**config.mk**
```make
export PLATFORM = asap7
export DESIGN_NAME = instr_fetch
export DESIGN_NICKNAME = d
export VERILOG_FILES = /design/src/rtl/cpu_pkg.sv /design/src/rtl/pc_reg.sv /design/src/rtl/instr_fetch.sv
export SDC_FILE = /design/constraint.sdc
export NUM_CORES = 1
export LEC_CHECK = 0
export BUFFER_PORTS_ARGS = -buffer_cell BUFx2_ASAP7_75t_R
export CAP_MARGIN = 20
export CORE_MARGIN = 1
export CORE_UTILIZATION = 56
export CORNER = TC
export DETAILED_ROUTE_END_ITERATION = 8
export PLACE_DENSITY = 0.86
export REMOVE_ABC_BUFFERS = 1
export SLEW_MARGIN = 20
export SYNTH_ARGS = -nofsm -noshare
export SYNTH_HDL_FRONTEND = slang
export SYNTH_SLANG_ARGS = --single-unit
```
**constraint.sdc**
```tcl
# times in ps, capacitances in fF
create_clock -name clk -period 400 [get_ports clk]
set_input_delay 60 -clock clk [delete_from_list [all_inputs] [get_ports clk]]
set_output_delay 60 -clock clk [all_outputs]
set_load 0.5 [all_outputs]
```
**src/rtl/cpu_pkg.sv**
```systemverilog
// rtl/cpu_pkg.sv - shared CPU widths, opcode field layout and fetch-state enum
package cpu_pkg;

  localparam int ADDR_W_DEF  = 4;
  localparam int INSTR_W_DEF = 26;

  localparam int OPC_HI = 25;
  localparam int OPC_LO = 22;
  localparam logic [OPC_HI-OPC_LO:0] OP_HALT = 4'hF;

  typedef enum logic [1:0] {
    S_IDLE   = 2'd0,
    S_RUN    = 2'd1,
    S_HALTED = 2'd2
  } fetch_state_e;

endpackage

```
**src/rtl/pc_reg.sv**
```systemverilog
// rtl/pc_reg.sv - program counter with load and wrapping increment
module pc_reg #(
  parameter int ADDR_W = 4
) (
  input  logic              clk,
  input  logic              reset,
  input  logic              load,
  input  logic [ADDR_W-1:0] load_val,
  input  logic              inc,
  output logic [ADDR_W-1:0] pc
);

  logic [ADDR_W-1:0] pc_q, pc_d;

  // Load beats increment; increment wraps naturally at 2^ADDR_W.
  always_comb begin
    pc_d = pc_q;
    if (load)
      pc_d = load_val;
    else if (inc)
      pc_d = pc_q + ADDR_W'(1);
  end

  always_ff @(posedge clk or posedge reset) begin
    if (reset)
      pc_q <= '0;
    else
      pc_q <= pc_d;
  end

  assign pc = pc_q;

endmodule

```
**src/rtl/instr_fetch.sv**
```systemverilog
// rtl/instr_fetch.sv - fetch FSM presenting instr_mem words to decode via valid/ready
module instr_fetch
  import cpu_pkg::*;
#(
  parameter int ADDR_W  = ADDR_W_DEF,
  parameter int INSTR_W = INSTR_W_DEF
) (
  input  logic               clk,
  input  logic               reset,
  input  logic               start,
  output logic [ADDR_W-1:0]  prog_pointer,
  input  logic [INSTR_W-1:0] opcode,
  output logic               mem_we,
  input  logic               branch_valid,
  input  logic [ADDR_W-1:0]  branch_target,
  output logic [INSTR_W-1:0] instr_out,
  output logic [ADDR_W-1:0]  instr_pc,
  output logic               instr_valid,
  input  logic               instr_ready,
  output logic               halted,
  output logic [7:0]         fetch_count
);

  fetch_state_e       state_q;
  logic [INSTR_W-1:0] instr_out_q;
  logic [ADDR_W-1:0]  instr_pc_q;
  logic               instr_valid_q;
  logic               halted_q;
  logic [7:0]         fetch_count_q;

  logic [ADDR_W-1:0]  pc;
  logic               pc_load;
  logic [ADDR_W-1:0]  pc_load_val;
  logic               pc_inc;
  logic               capture;
  logic               is_halt;

  assign capture = !instr_valid_q || instr_ready;
  assign is_halt = (opcode[OPC_HI:OPC_LO] == OP_HALT);

  // A captured HALT word leaves the PC parked on itself.
  always_comb begin
    pc_load     = 1'b0;
    pc_load_val = '0;
    pc_inc      = 1'b0;
    if (state_q == S_IDLE) begin
      pc_load = start;
    end else if (branch_valid) begin
      pc_load     = 1'b1;
      pc_load_val = branch_target;
    end else if (state_q == S_RUN && capture && !is_halt) begin
      pc_inc = 1'b1;
    end
  end

  pc_reg #(.ADDR_W(ADDR_W)) u_pc_reg (
    .clk      (clk),
    .reset    (reset),
    .load     (pc_load),
    .load_val (pc_load_val),
    .inc      (pc_inc),
    .pc       (pc)
  );

  always_ff @(posedge clk or posedge reset) begin
    if (reset) begin
      state_q       <= S_IDLE;
      instr_out_q   <= '0;
      instr_pc_q    <= '0;
      instr_valid_q <= 1'b0;
      halted_q      <= 1'b0;
      fetch_count_q <= '0;
    end else begin
      case (state_q)
        S_IDLE: begin
          if (start)
            state_q <= S_RUN;
        end
        S_RUN: begin
          if (branch_valid) begin
            instr_valid_q <= 1'b0;
          end else if (capture) begin
            instr_out_q   <= opcode;
            instr_pc_q    <= pc;
            instr_valid_q <= 1'b1;
            if (fetch_count_q != 8'hFF)
              fetch_count_q <= fetch_count_q + 8'd1;
            if (is_halt) begin
              state_q  <= S_HALTED;
              halted_q <= 1'b1;
            end
          end
        end
        S_HALTED: begin
          if (branch_valid) begin
            instr_valid_q <= 1'b0;
            state_q       <= S_RUN;
            halted_q      <= 1'b0;
          end else if (instr_ready) begin
            instr_valid_q <= 1'b0;
          end
        end
        default: begin
          state_q  <= S_IDLE;
          halted_q <= 1'b0;
        end
      endcase
    end
  end

  assign prog_pointer = pc;
  assign mem_we       = 1'b0;
  assign instr_out    = instr_out_q;
  assign instr_pc     = instr_pc_q;
  assign instr_valid  = instr_valid_q;
  assign halted       = halted_q;
  assign fetch_count  = fetch_count_q;

endmodule

```
==> results of run 1 <==
==> Yosys cell counts <==
cell         instances
AOI21x1              3
OA211x2              2
AO32x1               6
BUFx6f               2
XNOR2x2              2
AND4x1               2
OAI22x1              1
OR3x1                3
DFFASRHQNx1         46
OA21x2              32
BUFx2                9
OAI21x1              4
OR5x1                1
NAND2x1             34
AND2x2               3
BUFx3                2
NOR2x1               6
AOI22x1              2
AND3x1               3
OR2x2                4
AND5x1               1
INVx1               50
TIEHIx1              1
INVx2                1
OR4x1                8
AO21x1               4
TIELOx1              1
==> critical path, stage by stage, from the launching register on <==
cell and delay, ps:
DFFASRHQNx1 93, INVx2 21, OR4x1 69, BUFx3 69, NAND2x1 27, OA21x2 25
==> power by group through the flow <==
stage          Clock (mW)  Combinational, mW  Sequential, mW
3_3_place_gp            0              0.145           0.205
2_1_floorplan           0             0.0978           0.202
3_5_place_dp            0              0.148           0.205
6_report           0.0785              0.147           0.201
5_1_grt            0.0836              0.155           0.203
4_1_cts            0.0797              0.148           0.200
==> cells by family (layout without fill, tap and decap cells) <==
| kind of cell | Yosys count | after routing |
|---|---|---|
| AOI/OAI and AO/OA | 54 | 54 |
| other | 2 | 47 |
| xor gates and xnor gates | 2 | 2 |
| and+or+nand+nor | 65 | 65 |
| DFF | 46 | 46 |
| buffers and inverters | 64 | 141 |
==> routing by layer <==
layer	vias to the layer above	wire length, µm
M7	-	0
M6	0	0
M5	0	41
M4	47	67
M3	159	278
M2	1234	204
M1	930	-
==> layout make-up <==
| cell class | instances | area (µm²) |
|---|---|---|
| well taps | 56 | 1.63 |
| tie cells | 47 | 2.06 |
| multi-input cells | 121 | 12.0 |
| repair buffers | 82 | 6.04 |
| inverters | 51 | 2.26 |
| flip-flops and latches | 46 | 17.4 |
| clock buffers | 8 | 0.889 |
| fillers | 318 | 15.2 |
==> path summary, 6_finish.rpt <==
check	cells after the start	slack [ps]	to	start
worst min register to register	1	64	fetch_count[3]$_DFFE_PP0P_	fetch_count[3]$_DFFE_PP0P_
worst max register to register	5	71	instr_out[1]$_DFFE_PP0P_	state_q[1]$_DFFE_PP0P_
max in group asynchronous	2	314	fetch_count[6]$_DFFE_PP0P_	reset
worst max-delay path	5	71	instr_out[1]$_DFFE_PP0P_	state_q[1]$_DFFE_PP0P_
worst min-delay path	3	18	u_pc_reg.pc[0]$_DFFE_PP0P_	branch_target[0]
min in group asynchronous	2	48	instr_out[21]$_DFFE_PP0P_	reset
==> per-stage QoR <==
stage,power [mW],util [%],cells,instance area [µm²]
detailed placement,0.353,72.0,403,41.4
global route,0.442,73.5,411,42.3
CTS,0.428,73.5,411,42.3
global placement,0.350,72.0,403,41.4
finish,0.426,73.5,411,42.3
floorplan,0.299,-,265,33.8
==> impl_metrics.py, run 1 <==
metrics = {
    "power_and_ir_drop": {
        "p_sw_share_pct": 32.1,
        "switchingPower_uw": 137,
        "peakVddDrop_uv": 2450,
        "power.internal_uw": 289,
        "cellPowerDensity_nw_per_um2": 10100,
        "clockPowerShare_pct": 18.4,
        "p_leak_nw": 27.2,
        "p_comb_share_pct": 34.5,
        "seqPwrFrac_pct": 47.1,
    },
    "grt": {
        "gr-total-overflow": 0,
        "use_m3_pct": 15.7,
        "busiest_layer": "M2",
        "grt_util_all_layers_pct": 8.06,
        "grtUsagem4_pct": 3.17,
        "grt_max_degree": 47,
        "grt_pass1_wl_um": 953,
        "gr-usage-m2_pct": 17.1,
        "grt_pass1_vias": 2291,
    },
    "place": {
        "post-place-ws_ps": 83.5,
        "post-dp-hpwl_um": 459,
        "port_buffers": 78,
        "place.gp.congestion": 0.541,
    },
    "clock_network": {
        "cts.sinks": 46,
        "h-tree-depth": 2,
        "root_buffer": "BUFx2",
        "clock_latency_ps": 55,
        "cts_resized": 0,
        "numCtsBuffers": 5,
        "cts_tree": "built",
        "clk_path_buf_depth": 2,
        "path_clk_slew_ps": 39,
        "postCtsHoldBufs": 0,
        "cts_setup_buffers": 0,
    },
    "synthesis": {
        "synth_cell_types": 27,
        "synth_comb_area_leader": "simple AND/OR/NAND/NOR gates",
        "synthTopCellsByArea": "DFFASRHQNx1 53%, OA21x2 9.9%, NAND2x1 9.0%, INVx1 6.6%, OR4x1 2.5%",
        "synthSimpleGateAreaFrac_pct": 17.9,
        "ys_ff_latch": 46,
        "synth_compound_area_share_pct": 17.6,
        "syn-cell-area_um2": 32.9,
        "synth-xor-area-share_pct": 0.975,
        "synthAdderAreaFrac_pct": 0,
        "synth_top_area_share_pct": 53.0,
        "synth_top_area_cell": "DFFASRHQNx1",
        "synth_cells": 233,
        "ys_seq_area_share_pct": 53.0,
        "syn_area_per_cell_um2": 0.141,
        "ys_warn_count": 1,
    },
    "sta": {
        "hold_violations": 0,
        "post-route-period-util_pct": 82.2,
        "drv_slew": 0,
        "clock_skew_ps": 4.86,
        "finalSetupViolations": 0,
        "slew_headroom_pct": 38.6,
        "rsz0062_at_grt": "no",
        "whs_ps": 18.4,
        "fin_ws_ps": 71.2,
        "max_clock_freq_mhz": 3040,
        "tightest_slew_ps": 196,
        "tns_ps": 0,
        "layout_min_cycle_time_ps": 329,
    },
    "final_layout": {
        "final_nets": 389,
        "layout_commonest_cell": "BUFx2",
        "drive_above_1_share_pct": 38.0,
        "area_growth_pct": 28.6,
        "num_antenna_cells": 0,
        "largest_reg_flops": 26,
        "layout_common_cells": "83 x BUFx2, 49 x INVx1, 46 x DFFASRHQNx1, 46 x TIEHIx1, 34 x NAND2x1",
    },
    "floorplan": {
        "core_um2": 57.6,
        "io_pins": 80,
        "core.rowCount": 28,
        "die_w_um": 9.67,
        "chipHeight_um": 9.67,
        "initial_core_util_pct": 57.2,
        "die_area_um2": 93.4,
    },
    "critical_path": {
        "cp-end-kind": "register",
        "worstPathRequired_ps": 439,
        "cp_max_fo": 38,
        "worstPathArrival_ps": 368,
        "cp-start-kind": "register",
        "worstSetupPathType": "reg -> reg",
    },
    "detailed_routing": {
        "route.detailed.drc": 0,
        "viasPerCell": 5.77,
        "dr.pass1.iters": 2,
        "ant_nets": 0,
        "drt_first_iter_violations": 70,
        "vias": 2370,
        "routed_wl_um": 591,
        "wl_per_cell_um": 1.44,
    },
    "worst_hold_path": {
        "min_path_type": "in -> reg",
    },
    "run_status": {
        "outcome": "completed",
    },
    "job": {
        "maxCapViolCount": 0,
    },
}
No activity file was read; power rests on OpenSTA's default activity.
==> inputs of run 2 (changes only) <==
Settings changed: CORE_UTILIZATION 56 to 47, PLACE_DENSITY 0.86 to 0.78.
Clock period 400 ps to 270 ps, I/O delays scaled along.
==> run 2 against run 1 <==
Total power grew 52%. Critical path type unchanged. Largest power group unchanged. Clock skew grew 1.4 ps. Worst hold slack got worse by 12 ps. Routed wire length up 11%.
==> impl_metrics.py, run 2 (same netlist as run 1, synthesis figures left out) <==
metrics = {
    "run_status": {
        "outcome": "completed",
    },
    "final_layout": {
        "largest_reg_flops": 26,
        "layout_commonest_cell": "BUFx2",
        "layout_common_cells": "110 x BUFx2, 49 x INVx1, 46 x DFFASRHQNx1, 46 x TIEHIx1, 34 x NAND2x1",
        "num_antenna_cells": 0,
        "drive_above_1_share_pct": 43.6,
        "final_nets": 424,
        "area_growth_pct": 37.2,
    },
    "power_and_ir_drop": {
        "power.internal_uw": 431,
        "p_comb_share_pct": 39.2,
        "peakVddDrop_uv": 4400,
        "p_sw_share_pct": 33.5,
        "switchingPower_uw": 216,
        "p_leak_nw": 30.2,
        "cellPowerDensity_nw_per_um2": 14300,
        "clockPowerShare_pct": 16.5,
        "seqPwrFrac_pct": 44.3,
    },
    "detailed_routing": {
        "dr.pass1.iters": 2,
        "wl_per_cell_um": 1.46,
        "routed_wl_um": 656,
        "viasPerCell": 5.76,
        "vias": 2592,
        "drt_first_iter_violations": 85,
        "ant_nets": 0,
        "route.detailed.drc": 0,
    },
    "floorplan": {
        "initial_core_util_pct": 48.9,
        "chipHeight_um": 10.4,
        "core_um2": 67.4,
        "core.rowCount": 30,
        "io_pins": 80,
        "die_area_um2": 107,
        "die_w_um": 10.4,
    },
    "grt": {
        "grt_pass1_vias": 2413,
        "grt_util_all_layers_pct": 7.59,
        "gr-total-overflow": 0,
        "grt_pass1_wl_mm": 1.08,
        "grt_max_degree": 47,
    },
    "critical_path": {
        "worstSetupPathType": "reg -> reg",
        "cp_max_fo": 26,
        "r2r-end": "instr_out[6]$_DFFE_PP0P_",
        "critPathTopFamily": "simple AND/OR/NAND/NOR gates",
        "critPathBufInv": 2,
        "cp-end-kind": "register",
        "timing.rr.start": "instr_valid$_DFFE_PP0P_",
        "rr_worst_depth": 6,
        "crit_chain": "NOR2x1, OR4x1, BUFx3, BUFx6f, NAND2x1, OA21x2",
        "max_stage_delay_ps": 69,
        "crit_slowest_cell": "DFFASRHQNx1",
        "cp-start-kind": "register",
        "worstPathArrival_ps": 296,
        "worstPathRequired_ps": 310,
        "regToRegSetupSlack_ps": 14,
        "worstSetupStartpoint": "instr_valid$_DFFE_PP0P_",
    },
    "place": {
        "post-dp-hpwl_um": 473,
        "port_buffers": 78,
        "place.gp.congestion": 0.501,
        "post-place-ws_ps": 22.4,
    },
    "worst_hold_path": {
        "min_path_type": "in -> reg",
        "holdCritStartpoint": "instr_ready",
        "holdPathEnd": "instr_valid$_DFFE_PP0P_",
        "min_delay_path_depth": 3,
    },
    "sta": {
        "layout_min_cycle_time_ps": 256,
        "rsz0062_at_grt": "no",
        "tightest_slew_ps": 203,
        "tns_ps": 0,
        "finalSetupViolations": 0,
        "clock_skew_ps": 6.30,
        "post-route-period-util_pct": 94.9,
        "max_clock_freq_mhz": 3900,
        "drv_slew": 0,
        "slew_headroom_pct": 36.7,
        "hold_violations": 0,
        "fin_ws_ps": 13.7,
    },
    "clock_network": {
        "cts_tree": "built",
        "clock_latency_ps": 56,
        "root_buffer": "BUFx2",
        "cts.sinks": 46,
        "clk_path_buf_depth": 2,
        "h-tree-depth": 2,
        "path_clk_slew_ps": 43,
        "cts_setup_buffers": 0,
        "cts_resized": 0,
        "numCtsBuffers": 5,
    },
    "job": {
        "maxCapViolCount": 0,
    },
}
[run 2: worst max path at each step]
stage / endpoint / slack [ps] / depth (start not counted)
after CTS: instr_out[22]$_DFFE_PP0P_ / 16 / 6
final: instr_out[6]$_DFFE_PP0P_ / 14 / 6
after global placement: fetch_count[7]$_DFFE_PP0P_ / 26 / 4
after detailed placement: fetch_count[7]$_DFFE_PP0P_ / 22 / 4
after global routing: instr_out[25]$_DFFE_PP0P_ / 9 / 6
after floorplan: fetch_count[0]$_DFFE_PP0P_ / -199 / 3
[run 2: area by class of cell]
class                   count  area, µm²
clock buffers               6      0.569
fillers                   352       22.2
clock inverters             2      0.190
flip-flops and latches     46       17.4
well taps                  60       1.75
repair buffers            117       8.88
inverters                  51       2.26
multi-input cells         121       12.0
tie cells                  47       2.06
[run 2: timing repair]
action	CTS	global route
hold buffers	27	0
endpoints found under the setup margin	0	0
endpoints found under the hold margin	27	0
[run 2: power groups by stage]
stage / Sequential, mW / Clock (mW) / Combinational, mW
6_report: 0.287 / 0.107 / 0.254
5_1_grt: 0.290 / 0.113 / 0.269
4_1_cts: 0.287 / 0.109 / 0.254
3_5_place_dp: 0.294 / 0 / 0.247
3_3_place_gp: 0.293 / 0 / 0.244
2_1_floorplan: 0.299 / 0 / 0.145
[run 2: metrics by stage]
step                total power, mW  hold slack (ps)  instances  instance area, µm²  utilization [%]
global placement              0.537             66.8        415                42.4             63.0
floorplan                     0.443             46.7        265                33.8                -
detailed placement            0.540             66.8        415                42.4             63.0
CTS                           0.651             4.83        450                45.2             67.0
global route                  0.672             3.14        450                45.2             67.0
finish                        0.647             6.35        450                45.2             67.0
[run 2: metal layers]
layer / global-route usage, % / routed length (µm) / vias up / share of wire [%]
M4: 2.27 / 60 / 43 / 9.1
M3: 14.7 / 311 / 179 / 47
M6: 0 / 0 / 0 / 0
M7: 0 / 0 / - / 0
M2: 17.1 / 245 / 1370 / 37
M1: - / - / 1000 / -
M5: 3.25 / 38 / 0 / 5.8
[run 2: worst register-to-register path, stage by stage, from the launching register on]
cell and delay [ps]:
DFFASRHQNx1 69, NOR2x1 18, OR4x1 46, BUFx3 29, BUFx6f 32, NAND2x1 23, OA21x2 23
==> inputs of run 3 (changes only) <==
Settings changed: MAX_ROUTING_LAYER set to M5, PLACE_DENSITY 0.78 to 0.81.
==> run 3 against run 2 <==
Final cell count unchanged. Maximum frequency decreased by 0.22%. Die area unchanged. Routed wire length decreased by 1.8%. Largest power group unchanged.
==> impl_metrics.py, run 3 (same netlist as run 1, synthesis figures left out) <==
metrics = {
    "critical_path": {
        "cp-start-kind": "register",
        "rr_worst_depth": 4,
        "worstPathRequired_ps": 309,
        "worstPathArrival_ps": 296,
        "regToRegSetupSlack_ps": 13,
        "cp-end-kind": "register",
        "worstSetupPathType": "reg -> reg",
        "r2r-end": "fetch_count[7]$_DFFE_PP0P_",
        "timing.rr.start": "fetch_count[2]$_DFFE_PP0P_",
        "cp_max_fo": 5,
    },
    "floorplan": {
        "die_w_um": 10.4,
        "initial_core_util_pct": 48.9,
        "die_area_um2": 107,
        "chipHeight_um": 10.4,
        "core.rowCount": 30,
        "core_um2": 67.4,
        "io_pins": 80,
    },
    "grt": {
        "gr-total-overflow": 0,
        "grt_pass1_vias": 2282,
        "grt_pass1_wl_mm": 1.05,
        "grt_max_degree": 47,
        "grt_util_all_layers_pct": 9.51,
    },
    "detailed_routing": {
        "routed_wl_um": 644,
        "drt-m2-wl_um": 266,
        "drt_first_iter_violations": 37,
        "m4_length_um": 47,
        "dr.pass1.iters": 2,
        "vias": 2529,
        "wl_m3_um": 295,
        "ant_nets": 0,
        "wl_per_cell_um": 1.43,
        "viasPerCell": 5.62,
        "route.detailed.drc": 0,
    },
    "clock_network": {
        "cts_setup_buffers": 0,
        "clk_path_buf_depth": 2,
        "cts_tree": "built",
        "cts.sinks": 46,
        "numCtsBuffers": 5,
        "root_buffer": "BUFx2",
        "clock_latency_ps": 54,
        "h-tree-depth": 2,
        "path_clk_slew_ps": 40,
        "cts_resized": 0,
    },
    "power_and_ir_drop": {
        "cellPowerDensity_nw_per_um2": 14400,
        "p_leak_nw": 30.3,
        "power_uw": 649,
        "peakVddDrop_uv": 3040,
    },
    "place": {
        "port_buffers": 78,
        "placedCellCount": 415,
        "post-dp-hpwl_um": 473,
        "place.gp.congestion": 0.534,
        "placed_cell_area_um2": 42.4,
    },
    "sta": {
        "hold_violations": 0,
        "drv_slew": 0,
        "slew_headroom_pct": 37.5,
        "rsz0062_at_grt": "no",
        "tns_ps": 0,
        "layout_min_cycle_time_ps": 257,
        "max_clock_freq_mhz": 3890,
        "finalSetupViolations": 0,
        "clock_skew_ps": 5.70,
        "tightest_slew_ps": 200,
        "post-route-period-util_pct": 95.1,
    },
    "worst_hold_path": {
        "holdCritStartpoint": "instr_ready",
        "holdPathEnd": "instr_valid$_DFFE_PP0P_",
        "min_path_type": "in -> reg",
        "min_delay_path_depth": 3,
    },
    "final_layout": {
        "num_antenna_cells": 0,
        "drive_above_1_share_pct": 43.6,
        "layout_common_cells": "111 x BUFx2, 49 x INVx1, 46 x DFFASRHQNx1, 46 x TIEHIx1, 34 x NAND2x1",
        "largest_reg_flops": 26,
        "layout_commonest_cell": "BUFx2",
        "stdcell_count": 450,
        "final_nets": 424,
        "area_growth_pct": 37.4,
        "final_util_pct": 67.1,
        "final_area_um2": 45.2,
    },
    "job": {
        "maxCapViolCount": 0,
    },
    "run_status": {
        "outcome": "completed",
    },
}
run 3: cell types whose count changed in the layout (fill, tap and decap cells not counted), sizes merged:
cell,previous run,this run
BUF,123,125
INV,53,51
run 3: worst max-delay path by stage:
stage | cells after the start | from | slack, ps | end
finish | 4 | fetch_count[2]$_DFFE_PP0P_ | 13 | fetch_count[7]$_DFFE_PP0P_
global route | 6 | instr_valid$_DFFE_PP0P_ | 7 | instr_out[24]$_DFFE_PP0P_
CTS | 6 | instr_valid$_DFFE_PP0P_ | 13 | instr_pc[0]$_DFFE_PP0P_
detailed placement | 4 | fetch_count[2]$_DFFE_PP0P_ | 15 | fetch_count[7]$_DFFE_PP0P_
global placement | 4 | fetch_count[2]$_DFFE_PP0P_ | 16 | fetch_count[7]$_DFFE_PP0P_
floorplan | 3 | state_q[0]$_DFFE_PP0P_ | -199 | fetch_count[0]$_DFFE_PP0P_
run 3: final cells by class:
class | instances | area, µm²
Timing Repair Buffer | 117 | 8.88
Sequential cell | 46 | 17.4
Clock buffer | 8 | 0.816
Inverter | 51 | 2.26
Tie cell | 47 | 2.06
Fill cell | 370 | 22.1
Multi-Input combinational cell | 121 | 12.0
Tap cell | 60 | 1.75
run 3: timing repair:
action                                  4_1_cts  5_1_grt
endpoints found under the hold margin        12       15
hold buffers                                 12       15
endpoints found under the setup margin        0        0
run 3: worst max-delay path, cell delays in order (launching register included):
cell and delay (ps):
DFFASRHQNx1 72, OR4x1 53, OR5x1 69, OR2x2 35, OAI21x1 12
run 3: report_power, final:
group / internal [mW] / switching, mW / leakage [nW]
combinational: 0.143 / 0.108 / 20.7
sequential: 0.248 / 0.0392 / 8.56
clock: 0.0504 / 0.0610 / 0.955
total: 0.441 / 0.208 / 30.3
run 3: metal layers:
| metal | part of all wire, % | track usage [%] | up-vias |
|---|---|---|---|
| M1 | - | - | 1000 |
| M6 | 0 | - | 0 |
| M5 | 5.4 | 2.71 | 0 |
| M3 | 46 | 13.1 | 148 |
| M2 | 41 | 18.0 | 1343 |
| M7 | 0 | - | - |
| M4 | 7.3 | 2.27 | 38 |
run 3: per-stage QoR:
stage	setup slack (ps)	hold WS, ps
after floorplan	-199	46.7
after global placement	16.0	66.3
after detailed placement	14.8	67.8
after CTS	12.9	0.0139
after global routing	7.13	5.66
final	13.1	9.52
